==> src/rtl/muldiv_ctrl.sv <==
// muldiv_ctrl: multi-cycle multiply/divide controller that owns the HI/LO registers.
//
// One shared datapath does both jobs: a 1-bit-per-cycle shift-add multiplier and a
// restoring divider. Signed ops are run on magnitudes, and the sign is fixed up in FIX.
//
// Ports
//   clk, rst_n   rising-edge clock, asynchronous active-low reset
//   start, op    issue request, sampled only while idle
//                op: 000 MULT, 001 MULTU, 010 DIV, 011 DIVU, 100 MTHI, 101 MTLO
//   a, b         operands; they need to be valid only in the start cycle
//   flush        synchronous abort of the op in flight; HI/LO are left untouched
//   busy         high while a mult/div is in flight (MUL, DIV and FIX states)
//   done         one-cycle pulse: HI/LO were updated at this edge
//   hi, lo       architectural HI/LO registers
//   div0         present only when MULDIV_DIV0_FLAG_EN is defined; pulses with done
//                when a divide completes with a zero divisor
module muldiv_ctrl #(
    parameter int WIDTH = 32
) (
    input  logic             clk,
    input  logic             rst_n,
    input  logic             start,
    input  logic [2:0]       op,
    input  logic [WIDTH-1:0] a,
    input  logic [WIDTH-1:0] b,
    input  logic             flush,
    output logic             busy,
    output logic             done,
`ifdef MULDIV_DIV0_FLAG_EN
    output logic             div0,
`endif
    output logic [WIDTH-1:0] hi,
    output logic [WIDTH-1:0] lo
);

    localparam int CW = $clog2(WIDTH);

    localparam logic [2:0] OP_MULT  = 3'b000;
    localparam logic [2:0] OP_MULTU = 3'b001;
    localparam logic [2:0] OP_DIV   = 3'b010;
    localparam logic [2:0] OP_DIVU  = 3'b011;
    localparam logic [2:0] OP_MTHI  = 3'b100;
    localparam logic [2:0] OP_MTLO  = 3'b101;

    typedef enum logic [1:0] {IDLE, MUL, DIV, FIX} state_t;

    state_t            state;
    logic [CW-1:0]     cnt;
    // acc: upper product half / partial remainder
    // q:   multiplier / dividend, shifted into the quotient
    // m:   multiplicand / divisor magnitude
    logic [WIDTH-1:0]  acc, q, m, araw;
    logic              neg_q, neg_r, is_div, bz;

    // Operand magnitudes and sign flags as they are latched at issue.
    logic              sgn_op, sa, sb;
    logic [WIDTH-1:0]  abs_a, abs_b;

    assign sgn_op = (op == OP_MULT) || (op == OP_DIV);
    assign sa     = sgn_op & a[WIDTH-1];
    assign sb     = sgn_op & b[WIDTH-1];
    assign abs_a  = sa ? -a : a;
    assign abs_b  = sb ? -b : b;

    // Multiply step: add the multiplicand when the multiplier LSB is set, then
    // shift {acc,q} right. The carry moves into the top of acc.
    logic [WIDTH:0]    msum;
    assign msum = {1'b0, acc} + (q[0] ? {1'b0, m} : '0);

    // Restoring divide step: shift the next dividend bit into the remainder and try
    // a subtract. Bit WIDTH of the difference is the borrow, meaning "keep the old remainder".
    logic [WIDTH:0]    dsh, ddiff;
    assign dsh   = {acc, q[WIDTH-1]};
    assign ddiff = dsh - {1'b0, m};

    // Sign correction used in FIX.
    logic [2*WIDTH-1:0] prod, prod_c;
    logic [WIDTH-1:0]   quo_c, rem_c, dz_hi, res_hi, res_lo;
    assign prod   = {acc, q};
    assign prod_c = neg_q ? -prod : prod;
    assign quo_c  = neg_q ? -q : q;
    assign rem_c  = neg_r ? -acc : acc;
    assign dz_hi  = araw;

    always_comb begin
        res_hi = prod_c[2*WIDTH-1:WIDTH];
        res_lo = prod_c[WIDTH-1:0];
        if (is_div) begin
            if (bz) begin
                res_hi = dz_hi;
                res_lo = '1;
            end else begin
                res_hi = rem_c;
                res_lo = quo_c;
            end
        end
    end

    always_ff @(posedge clk or negedge rst_n) begin
        if (!rst_n) begin
            state  <= IDLE;
            cnt    <= '0;
            acc    <= '0;
            q      <= '0;
            m      <= '0;
            araw   <= '0;
            neg_q  <= 1'b0;
            neg_r  <= 1'b0;
            is_div <= 1'b0;
            bz     <= 1'b0;
            busy   <= 1'b0;
            done   <= 1'b0;
            hi     <= '0;
            lo     <= '0;
`ifdef MULDIV_DIV0_FLAG_EN
            div0   <= 1'b0;
`endif
        end else if (flush) begin
            // Abort: results are discarded and any start in this cycle is dropped.
            state <= IDLE;
            busy  <= 1'b0;
            done  <= 1'b0;
`ifdef MULDIV_DIV0_FLAG_EN
            div0  <= 1'b0;
`endif
        end else begin
            case (state)
                IDLE: begin
                    done <= 1'b0;
`ifdef MULDIV_DIV0_FLAG_EN
                    div0 <= 1'b0;
`endif
                    if (start) begin
                        case (op)
                            OP_MULT, OP_MULTU: begin
                                state  <= MUL;
                                busy   <= 1'b1;
                                cnt    <= '0;
                                acc    <= '0;
                                q      <= abs_b;
                                m      <= abs_a;
                                neg_q  <= sa ^ sb;
                                neg_r  <= 1'b0;
                                is_div <= 1'b0;
                                bz     <= 1'b0;
                            end
                            OP_DIV, OP_DIVU: begin
                                state  <= DIV;
                                busy   <= 1'b1;
                                cnt    <= '0;
                                acc    <= '0;
                                q      <= abs_a;
                                m      <= abs_b;
                                araw   <= a;
                                is_div <= 1'b1;
                                bz     <= (b == '0);
                                neg_q  <= sa ^ sb;
                                neg_r  <= sa;
                            end
                            OP_MTHI: hi <= a;
                            OP_MTLO: lo <= a;
                            default: ;
                        endcase
                    end
                end
                MUL: begin
                    acc <= msum[WIDTH:1];
                    q   <= {msum[0], q[WIDTH-1:1]};
                    cnt <= cnt + 1'b1;
                    if (cnt == CW'(WIDTH-1)) state <= FIX;
                end
                DIV: begin
                    if (!ddiff[WIDTH]) begin
                        acc <= ddiff[WIDTH-1:0];
                        q   <= {q[WIDTH-2:0], 1'b1};
                    end else begin
                        acc <= dsh[WIDTH-1:0];
                        q   <= {q[WIDTH-2:0], 1'b0};
                    end
                    cnt <= cnt + 1'b1;
                    if (cnt == CW'(WIDTH-1)) state <= FIX;
                end
                FIX: begin
                    hi    <= res_hi;
                    lo    <= res_lo;
                    done  <= 1'b1;
                    busy  <= 1'b0;
                    state <= IDLE;
`ifdef MULDIV_DIV0_FLAG_EN
                    div0  <= is_div & bz;
`endif
                end
                default: state <= IDLE;
            endcase
        end
    end

endmodule

==> config.mk <==
export PLATFORM = asap7
export DESIGN_NAME = muldiv_ctrl
export DESIGN_NICKNAME = d
export VERILOG_FILES = /design/src/rtl/muldiv_ctrl.sv
export SDC_FILE = /design/constraint.sdc
export NUM_CORES = 1
export LEC_CHECK = 0
export ABC_AREA = 0
export BUFFER_PORTS_ARGS = -buffer_cell BUFx4_ASAP7_75t_R
export CORE_AREA = 1 1 24.1 24.3
export CORNER = WC
export CTS_CLUSTER_SIZE = 40
export DETAILED_ROUTE_END_ITERATION = 6
export DIE_AREA = 0 0 25.1 25.3
export GPL_ROUTABILITY_DRIVEN = 0
export HOLD_SLACK_MARGIN = 8.0
export PLACE_DENSITY = 0.9
export SETUP_SLACK_MARGIN = 15.0
export SYNTH_ARGS = -nofsm -noshare
export SYNTH_HDL_FRONTEND = slang
export SYNTH_SLANG_ARGS = --single-unit
export TNS_END_PERCENT = 20
==> constraint.sdc <==
# times in ps, capacitances in fF
create_clock -name clk -period 1245 [get_ports clk]
set_input_delay 186.75 -clock clk [delete_from_list [all_inputs] [get_ports clk]]
set_output_delay 186.75 -clock clk [all_outputs]
set_load 2 [all_outputs]
* Word level (Yosys, flattened, before mapping)
Index checks and enable logic that the tools add are counted.
** Cells by class
- Bitwise operators :: 4
- Equal/unequal tests :: 18
- Reductions and logical operators :: 23
- Add/subtract/negate cells :: 8
- Mux-type cells :: 42
** Operators by type and width (count)
- 32-bit two-way mux :: 17
- 32-bit one-hot mux with 2 select lines :: 4
- 32-bit one-hot mux with 3 select lines :: 2
- 32-bit negator :: 4
- 64-bit two-way mux :: 1
- 64-bit negator :: 1
- 32-bit by 32-bit adder with 33-bit output :: 1
- 33-bit by 32-bit subtractor with 33-bit output :: 1
- 32-bit zero test :: 1
- 4-bit AND reduction :: 8
- 5-bit two-way mux :: 2
- 1-bit one-hot mux with 2 select lines :: 5
- 5-bit one-hot mux with 2 select lines :: 1
- 3-bit by 2-bit equality test with 1-bit output, second input constant :: 2
- 3-bit equality test, second input constant :: 2
- 2-bit two-way mux :: 3
- 3-bit by 1-bit != test with 1-bit output, second input constant :: 2
- 3-bit != test, second input constant :: 2
- 2-bit one-hot mux with 3 select lines :: 1
- 3-bit AND reduction :: 2
- 2-bit nonzero test :: 3
- 3-bit nonzero test :: 2
- 2-bit OR reduction :: 3
- 5-bit by 1-bit adder with 5-bit output, second input constant :: 1
- 16 further kinds :: 24
** Storage, ports and cells
- Logic and storage cells :: 109
- Bits in registers :: 205
- Input bits :: 71

* Logic depth before layout (Yosys ltp)
Gate-level depths: netlist of run 1.
- Word-level depth :: 7
- Mapped depth :: 18
- Depth with buffers taken out :: 13

* Worst setup path after synthesis of run 1
No wires, ideal clock.
- Kind :: reg2reg
- Start point :: reg q[0]
- End point :: reg acc[29]
- Cell stages (with the launch flop) :: 19
- Data arrival time :: 898.5 ps
- Data required time :: 1211.0 ps
- Path slack :: 312.4 ps
- Clock period less this slack :: 932.6 ps
- Setup time :: 34.0 ps
- Cells stage by stage :: DFFASRHQNx1 > BUFx2 > BUFx2 > BUFx2 > BUFx2 > BUFx2 > BUFx2 > NOR2x1 > FAx1 > OA21x2 > OA21x2 > AO211x2 > AO211x2 > AO21x1 > OA22x2 > OA21x2 > AND4x1 > OA31x2 > OR3x1
** Between the ends
- Word-level cells in the longest chain between the ends :: 3
** RTL lines
- start, declared :: RTL line 52 : logic [WIDTH-1:0] acc, q, m, araw;
- start signal, assigned :: RTL line 140 : q <= abs_b;
- start signal, assigned :: RTL line 152 : q <= abs_a;
- start signal, assigned :: RTL line 168 : q <= {msum[0], q[WIDTH-1:1]};
- 32-bit two-way mux :: RTL line 68 : assign msum = {1'b0, acc} + (q[0] ? {1'b0, m} : '0);
- 32-bit by 32-bit adder with 33-bit output :: RTL line 68
- 32-bit one-hot mux with 3 select lines :: RTL line 127 : case (state)
- end signal, assigned :: RTL line 167 : acc <= msum[WIDTH:1];
- end signal, assigned :: RTL line 174 : acc <= ddiff[WIDTH-1:0];
- end signal, assigned :: RTL line 177 : acc <= dsh[WIDTH-1:0];
- end, declared :: RTL line 52
No other way between the ends.
A chain may end at the register's enable or synchronous reset.

* Worst setup path in the final report of run 1
- Start point :: reg q[0]
- End point :: reg hi[2]
** Between the ends
- Word-level cells in the longest chain between the ends :: 4
** RTL lines
- 64-bit negator :: RTL line 80 : assign prod_c = neg_q ? -prod : prod;
- 64-bit two-way mux :: RTL line 80
- 32-bit two-way mux :: RTL line 88 : if (is_div) begin
- 32-bit one-hot mux with 2 select lines :: RTL line 127
- end signal, assigned :: RTL line 184 : hi <= res_hi;
- end, declared :: RTL line 32 : output logic [WIDTH-1:0] hi,
No other way between the ends.

==> results.ini, run 1 <==
[placed_design]
dp_slack_ps=348.5
post-dp-hpwl_microns=6857
portBuffers=136
dpl_cell_area_sq_um=330.4

[clock_tree]
postCtsSetupBuffers=0
clkTransAtPathRegs_ps=22
cts-root-buf=BUFx8
cts_tree=built
clock-sinks=205
cts_resized=0
cts_made_buffers=15
clk_latency_ps=126
postCtsHoldBufs=0
cts-htree-levels=1
cts_buffer_depth=3

[flow_run]
cap_violations=0

[critical_path]
crit_chain=BUFx3, AND5x1, AND5x1, AND4x1, AND2x2, AO21x1, AO21x1, AO221x1, AO21x1, OA211x2, AO21x1
cp_slowest_cell=AND4x1
cp-end-kind=register
critPathMaxFanout=39
crit_arrival_ps=955
cpMostUsedCell=AO21x1
crit_required_ps=1333
startpoint_type=register
crit_family=simple AND/OR/NAND/NOR gates
path_class=reg2reg
slowest_delay_ps=118
path_buf_inv=1

[route]
via_per_inst=9.306
drtIter0Drc=1014
routed_wl_microns=9046
dr.pass1.iters=4
drtAntennaViolNets=0
drcViolationCount=0
num_vias=27061
wl_per_cell_microns=3.111

[global_route]
grt_usage_pct=16.36
grt_pass1_vias=23572
grt-ovfl-total=0
grt_max_degree=81
grt_pass1_wl_microns=13260

[power_and_ir_drop]
ir_drop_mv=1.634
p_leak_nw=3578
power.density_nw_per_um2=4286

[logic_synthesis]
ys_ff_latch=205
synth_compound_area_share_pct=31.71
synth_comb_area_leader=compound AO/OA/AOI/OAI gates
yosysMostFrequentCell=AO21x1
synthAdderAreaFrac_pct=1.336
yosysWarnings=1
synth_cell_types=40
synth-seq-area-share_pct=24.64
yosys-top-cells-count=AO21x1, BUFx2, DFFASRHQNx1, INVx1, XNOR2x2
synth_xor_xnor_area_share_pct=11.49
synth_top_area_share_pct=24.64
synthSimpleGateAreaFrac_pct=23.10
synth_area_sq_um=315.4
yosys.area.top_type=DFFASRHQNx1
synth-main-ff-cell=DFFASRHQNx1
netlist_instances=2551
async_flop_share_pct=100.0
ys_top_cells_by_area=DFFASRHQNx1, XNOR2x2, AO21x1
syn_avg_cell_area_sq_um=0.1236

[sta]
period_minus_slack_ps=867.4
fmax_mhz=1153
setup_slack_ps=377.6
slew_violations=0
hold_viol_final=0
max_slew_margin_pct=17.27
tns_ps=0
post-route-period-util_pct=69.67
setup_violations=0
worst_pin_slew_ps=264.7
skew_ps=13.14
rsz0062_at_grt=false
whs_ps=80.43

[floorplanning]
io_pins=137
die-area_sq_um=635.0
die_h_microns=25.30
num_rows=86
chipWidth_microns=25.10
initial_utilization_pct=58.90
core_region_area_sq_um=535.4

[final_layout]
stdcell_area_sq_um=336.6
diodes=0
drive_gt1_share_pct=36.95
fin_util_pct=62.87
final_nets=2800
areaGrowthSynthToFinish_pct=6.736

[status]
outcome=finished, final reports clean

[worst_hold_path]
min_path_type=in2async

[routing by layer]
metal / track usage (%) / vias to the layer above / wire, microns / share of wire, %
M1: - / 9240 / - / -
M2: 34.67 / 14185 / 2400 / 27
M3: 34.78 / 3203 / 4492 / 50
M4: 4.946 / 427 / 1644 / 18
M5: 5.248 / 4 / 506 / 5.6
M6: 0 / 2 / 2 / 0.022
M7: 0 / - / 0 / 0
[placed cells by master (no fill, tap or decap), drive strengths merged, types with 15 or more instances in the layout]
master	netlist	routed
NAND2	128	128
TIEHI	1	205
INV	191	196
OR3	118	118
AOI21	68	68
AO22	24	24
AO221	72	72
OR2	76	76
OA22	40	40
XOR2	42	42
OA21	139	139
XNOR2	184	184
OR5	15	15
BUF	219	194
OAI21	46	46
AND3	106	106
OR4	35	35
AND2	132	132
AOI22	15	15
AND4	48	48
MAJ	29	29
NOR2	122	122
AO21	277	277
OA211	129	129
DFFASRHQN	205	205
[power breakdown]
part / internal [W] / switching, W
clock network: 0.0000718 / 0.0000630
logic: 0.000498 / 0.000452
registers: 0.000244 / 0.000110
total: 0.000813 / 0.000626
[state kept, by name, indices dropped and copies added, names as in the netlist]
register / count
cnt: 5
acc: 32
hi: 32
is_div: 1
m: 32
araw: 32
neg_q: 1
state: 2
bz: 1
busy: 1
done: 1
q: 32
lo: 32
neg_r: 1
[cell families after synthesis]
kind of cell    Yosys count
other cells               1
flops                   205
buf+inv                 410
compound gates          876
simple gates            802
xor+xnor                226
fa+ha+maj                31
[stage by stage]
stage | instances | power [W]
3_5_place_dp | 2882 | 0.001285
5_1_grt | 2908 | 0.001474
3_3_place_gp | 2882 | 0.001269
4_1_cts | 2908 | 0.001421
2_1_floorplan | 2755 | 0.001135
6_report | 2908 | 0.001443
[worst paths after layout]
kind / startpoint / endpoint / slack (ps) / depth (start not counted)
setup / recovery: q[0] / hi[2] / 378 / 11
hold / removal: rst_n / araw[18] / 80 / 1
setup reg to reg: q[0] / hi[2] / 378 / 11
hold reg to reg: hi[27] / hi[27] / 83 / 1
max in group asynchronous: rst_n / q[8] / 937 / 2
min in group clk: hi[27] / hi[27] / 83 / 1
[area by class of cell]
cell class	instances	area, sq um
clock inverter	6	0.9623
clock buffer	20	5.234
timing repair buffer	174	17.03
inverter	191	8.369
tie	205	8.967
fill	2513	198.8
tap	172	5.016
sequential	205	77.71
multi-input combinational	1935	213.3
Note: power is estimated with default switching activity, not from simulation.
==> inputs of run 2 (changes only) <==
Clock period 1245 ps to 840 ps, I/O delays scaled along.
==> run 2 against run 1 <==
  * Clock skew shrank 0.37 ps
  * Non-clock buffer count grew 78
  * Utilization grew 1.1 points
  * Clock power grew 46%
  * First-iteration DRC count shrank 1.1%
  * Flip-flop and latch count is the same
  * Wire length grew 1.3%
  * Largest cell class unchanged
==> results.ini, run 2 (synthesized netlist as in run 1, its figures left out) <==
[floorplanning]
core_region_area_sq_um=535.4  ; unchanged
die-area_sq_um=635.0  ; unchanged
chipWidth_microns=25.10  ; unchanged
num_rows=86  ; unchanged
initial_utilization_pct=58.90  ; unchanged
io_pins=137  ; unchanged
die_h_microns=25.30  ; unchanged

[sta]
period_minus_slack_ps=786.3  ; -81.11 ps
tns_ps=0  ; unchanged
setup_violations=0  ; unchanged
worst_pin_slew_ps=283.5  ; +18.76 ps
hold_viol_final=0  ; unchanged
slew_violations=0  ; unchanged
fmax_mhz=1272  ; +10%
max_slew_margin_pct=11.41  ; -5.9 points
setup_slack_ps=53.69  ; -323.9 ps
rsz0062_at_grt=false
whs_ps=18.76  ; -61.67 ps
skew_ps=12.78  ; -0.3659 ps
post-route-period-util_pct=93.61  ; +24 points

[critical_path]
path_class=reg2reg
slowest_delay_ps=111  ; -7 ps
cp_slowest_cell=DFFASRHQNx1
critPathMaxFanout=15  ; -62%
path_buf_inv=2  ; +1
crit_arrival_ps=873  ; -82 ps
rr_worst_depth=13  ; +2
cp.depth=13  ; +2
cpMostUsedCell=AND4x1
crit_required_ps=926  ; -406 ps
crit_chain=INVx1, AND2x2, FAx1, MAJx2, OA211x2, OAI21x1, AO31x2, AND4x1, OR2x2, BUFx6f, AND4x1, AO33x2, OR3x1
startpoint_type=register
cp-end-kind=register
crit_family=simple AND/OR/NAND/NOR gates

[route]
routed_wl_microns=9160  ; +1.3%
dr.pass1.iters=4  ; unchanged
drtIter0Drc=1003  ; -1.1%
drtAntennaViolNets=0  ; unchanged
num_vias=27357  ; +1.1%
wl_per_cell_microns=3.068  ; -1.4%
wl_m4_microns=1755  ; +6.8%
m3_length_microns=4460  ; -0.71%
via_per_inst=9.162  ; -1.5%
drcViolationCount=0  ; unchanged
wl_m2_microns=2377  ; -0.96%

[final_layout]
final_nets=2878  ; +2.8%
final_common_cell=AO21x1
areaGrowthSynthToFinish_pct=8.640
diodes=0  ; unchanged
layout_common_cells=AO21x1, DFFASRHQNx1, TIEHIx1
drive_gt1_share_pct=38.77  ; +1.8 points
fin_cells=2986  ; +2.7%

[global_route]
grt_pass1_vias=23966  ; +1.7%
grt-ovfl-total=0  ; unchanged
grt_max_degree=83  ; +2.5%
grt_pass1_wl_microns=13400  ; +1.0%
grt_usage_pct=16.61  ; +0.24 points

[power_and_ir_drop]
p_leak_nw=3685  ; +3.0%
power.density_nw_per_um2=6333  ; +48%
ir_drop_mv=2.520  ; +54%

[clock_tree]
cts-root-buf=BUFx8
cts_tree=built
clk_latency_ps=125  ; about the same
clock-sinks=205  ; unchanged
postCtsSetupBuffers=0  ; unchanged
postCtsHoldBufs=0  ; unchanged
cts_buffer_depth=3  ; unchanged
cts-htree-levels=1  ; unchanged
cts_resized=0  ; unchanged
clkTransAtPathRegs_ps=22  ; about the same
cts_made_buffers=15  ; unchanged

[flow_run]
cap_violations=0  ; unchanged

[placed_design]
dp.cells=2960  ; +2.7%
post-dp-hpwl_microns=7093  ; +3.4%
portBuffers=136  ; unchanged
dp_slack_ps=41.62  ; -306.9 ps

[worst_hold_path]
min_path_type=in2async

[status]
outcome=finished, final reports clean

-- run 2: final cells by class --
class                      instances  area [sq um]
tap                              172         5.016
sequential                       205         77.71
clock buffer                      20         5.249
tie                              205         8.967
fill                            2533         192.8
timing repair buffer             252         23.21
clock inverter                     6        0.6561
multi-input combinational       1935         213.5
inverter                         191         8.369
-- run 2: worst paths after layout --
check | start | endpoint | slack [ps]
max | m[0] | acc[29] | 54
min | rst_n | hi[20] | 19
max reg2reg | m[0] | acc[29] | 54
min reg2reg | hi[5] | hi[5] | 85
max in group asynchronous | rst_n | acc[6] | 631
min in group clk | flush | done | 29
-- run 2: per-layer routing --
layer  global-route usage, %  part of all wire [%]  vias up
M2                     34.48                    26    14464
M3                     34.59                    49     3097
M6                         0                 0.044        0
M5                     5.937                   6.2        4
M4                     6.102                    19      396
M7                         0                     0        -
M1                         -                     -     9396
-- run 2: per-stage QoR --
step                total power [W]  area (sq um)  util [%]
detailed placement         0.001938         336.7     62.89
CTS                        0.002136         342.6     63.99
global placement           0.001914         336.7     62.89
finish                     0.002170         342.6     63.99
floorplan                  0.001686         324.7         -
global route               0.002215         342.6     63.99
-- run 2: where the power goes --
| part | internal [W] | switching (W) |
|---|---|---|
| clock | 0.000105 | 0.0000910 |
| combinational | 0.000759 | 0.000729 |
| sequential | 0.000361 | 0.000120 |
| total | 0.00123 | 0.000940 |
==> inputs of run 3 (changes only) <==
Settings changed: CTS_BUF_LIST from default to BUFx16f_ASAP7_75t_R.
==> run 3 against run 2 <==
  * Flip-flop and latch count stayed put
  * Sequential power about the same
  * Final cell count is the same
  * Sequential share of layout area hardly changed
  * Via count decreased by 0.17%
  * Clock-buffer cell count decreased by 5
  * Critical path depth unchanged
  * Cell area hardly changed
  * Global-route usage hardly changed
  * Largest cell class unchanged
  * Largest power group unchanged
==> results.ini, run 3 (synthesized netlist as in run 1, its figures left out) <==
[final_layout]
final_common_cell=AO21x1
stdcell_area_sq_um=342.5  ; about the same
layout_common_cells=AO21x1, DFFASRHQNx1, TIEHIx1
areaGrowthSynthToFinish_pct=8.594  ; about the same
drive_gt1_share_pct=38.77  ; unchanged
final_nets=2878  ; unchanged
fin_cells=2986  ; unchanged
diodes=0  ; unchanged
fin_util_pct=63.97  ; about the same

[route]
wl_per_cell_microns=3.074  ; +0.20%
routed_wl_microns=9178  ; +0.20%
drtAntennaViolNets=0  ; unchanged
num_vias=27311  ; -0.17%
drtIter0Drc=1119  ; +12%
dr.pass1.iters=5  ; +1
drcViolationCount=0  ; unchanged
via_per_inst=9.146  ; -0.17%

[flow_run]
cap_violations=0  ; unchanged

[clock_tree]
cts-htree-levels=1  ; unchanged
cts-root-buf=BUFx16f
clkTransAtPathRegs_ps=23  ; about the same
cts_tree=built
postCtsHoldBufs=0  ; unchanged
postCtsSetupBuffers=0  ; unchanged
clock-sinks=205  ; unchanged
cts_made_buffers=15  ; unchanged
cts_buffer_depth=3  ; unchanged
cts_resized=0  ; unchanged
clk_latency_ps=99  ; -26 ps

[critical_path]
crit_arrival_ps=856  ; -16 ps
cp-end-kind=register
ff2ff_setup_slack_ps=47  ; -7 ps
slowest_delay_ps=114  ; +2 ps
cpMostUsedCell=AND4x1
startpoint_type=register
path_class=reg2reg
crit_required_ps=904  ; -23 ps
critPathMaxFanout=15  ; unchanged
crit_chain=INVx1, AND2x2, FAx1, MAJx2, OA211x2, OAI21x1, AO31x2, AND4x1, OR2x2, BUFx6f, AND4x1, AO33x2, OR3x1
cp_slowest_cell=DFFASRHQNx1

[sta]
skew_ps=9.580  ; -3.197 ps
hold_viol_final=0  ; unchanged
rsz0062_at_grt=false
worst_pin_slew_ps=288.8  ; +5.338 ps
slew_violations=0  ; unchanged
setup_slack_ps=47.06  ; -6.629 ps
max_slew_margin_pct=9.740  ; -1.7 points
post-route-period-util_pct=94.40  ; +0.79 points
setup_violations=0  ; unchanged
fmax_mhz=1261  ; -0.84%
tns_ps=0  ; unchanged
period_minus_slack_ps=792.9  ; +6.629 ps

[floorplanning]
num_rows=86  ; unchanged
chipWidth_microns=25.10  ; unchanged
die-area_sq_um=635.0  ; unchanged
core_region_area_sq_um=535.4  ; unchanged
io_pins=137  ; unchanged
die_h_microns=25.30  ; unchanged
initial_utilization_pct=58.90  ; unchanged

[global_route]
grt_max_degree=83  ; unchanged
grt_pass1_vias=23962  ; -0.017%
grt-ovfl-total=0  ; unchanged
grt_usage_pct=16.62  ; about the same
grt_pass1_wl_microns=13400  ; unchanged

[placed_design]
dpl_cell_area_sq_um=336.7  ; unchanged
dp_slack_ps=41.62  ; unchanged
dp.cells=2960  ; unchanged
post-dp-hpwl_microns=7093  ; unchanged
portBuffers=136  ; unchanged

[status]
outcome=finished, final reports clean

[power_and_ir_drop]
p_leak_nw=3684  ; about the same
clkPwrFrac_pct=9.0  ; about the same
switching_share_pct=43.47  ; +0.15 points
combPwrFrac_pct=68.8  ; about the same
power_switching_w=0.0009425  ; +0.27%
ir_drop_mv=2.765  ; +9.7%
p_seq_share_pct=22.2  ; about the same
power.density_nw_per_um2=6331  ; about the same
internal_power_w=0.001222  ; -0.34%

[worst_hold_path]
min_path_type=in2async

-- run 3: final cells by class --
cell class,instances,area [sq um]
Multi-Input combinational cell,1935,213.5
Timing Repair Buffer,252,23.21
Tie cell,205,8.967
Inverter,191,8.369
Clock inverter,11,0.9477
Tap cell,172,5.016
Sequential cell,205,77.71
Fill cell,2516,192.9
Clock buffer,15,4.811
-- run 3: path summary, 6_finish.rpt --
kind | startpoint | to | cells past startpoint
max | m[0] | acc[29] | 13
min | rst_n | hi[20] | 1
max reg2reg | m[0] | acc[29] | 13
min reg2reg | hi[5] | hi[5] | 1
max in group asynchronous | rst_n | acc[6] | 2
min in group clk | flush | done | 2
-- run 3: critical path, delay by kind of cell (launching register included) --
kind,cells,cell delay [ps]
fa+ha+maj,2,96
compound gates,4,165
flops,1,114
buf+inv,2,96
simple gates,5,284
-- run 3: power groups by stage --
stage | sequential (W) | clock [W] | combinational [W]
after floorplan | 0.000429 | 0 | 0.00126
after global placement | 0.000477 | 0 | 0.00144
after detailed placement | 0.000480 | 0 | 0.00146
after CTS | 0.000477 | 0.000193 | 0.00146
after global routing | 0.000486 | 0.000200 | 0.00153
final | 0.000482 | 0.000195 | 0.00149
-- run 3: metrics by stage --
| step | power [W] | hold WS, ps |
|---|---|---|
| after global routing | 0.002214 | 47.38 |
| after detailed placement | 0.001938 | 84.67 |
| after floorplan | 0.001686 | 79.64 |
| final | 0.002168 | 44.01 |
| after CTS | 0.002134 | 47.10 |
| after global placement | 0.001914 | 84.04 |
-- run 3: routing by layer --
metal	vias to the layer above	track usage [%]	wire length, microns
M3	3269	34.63	4477
M4	382	6.072	1836
M5	8	5.963	559
M7	-	0	0
M6	0	0	3
M1	9396	-	-
M2	14256	34.51	2301
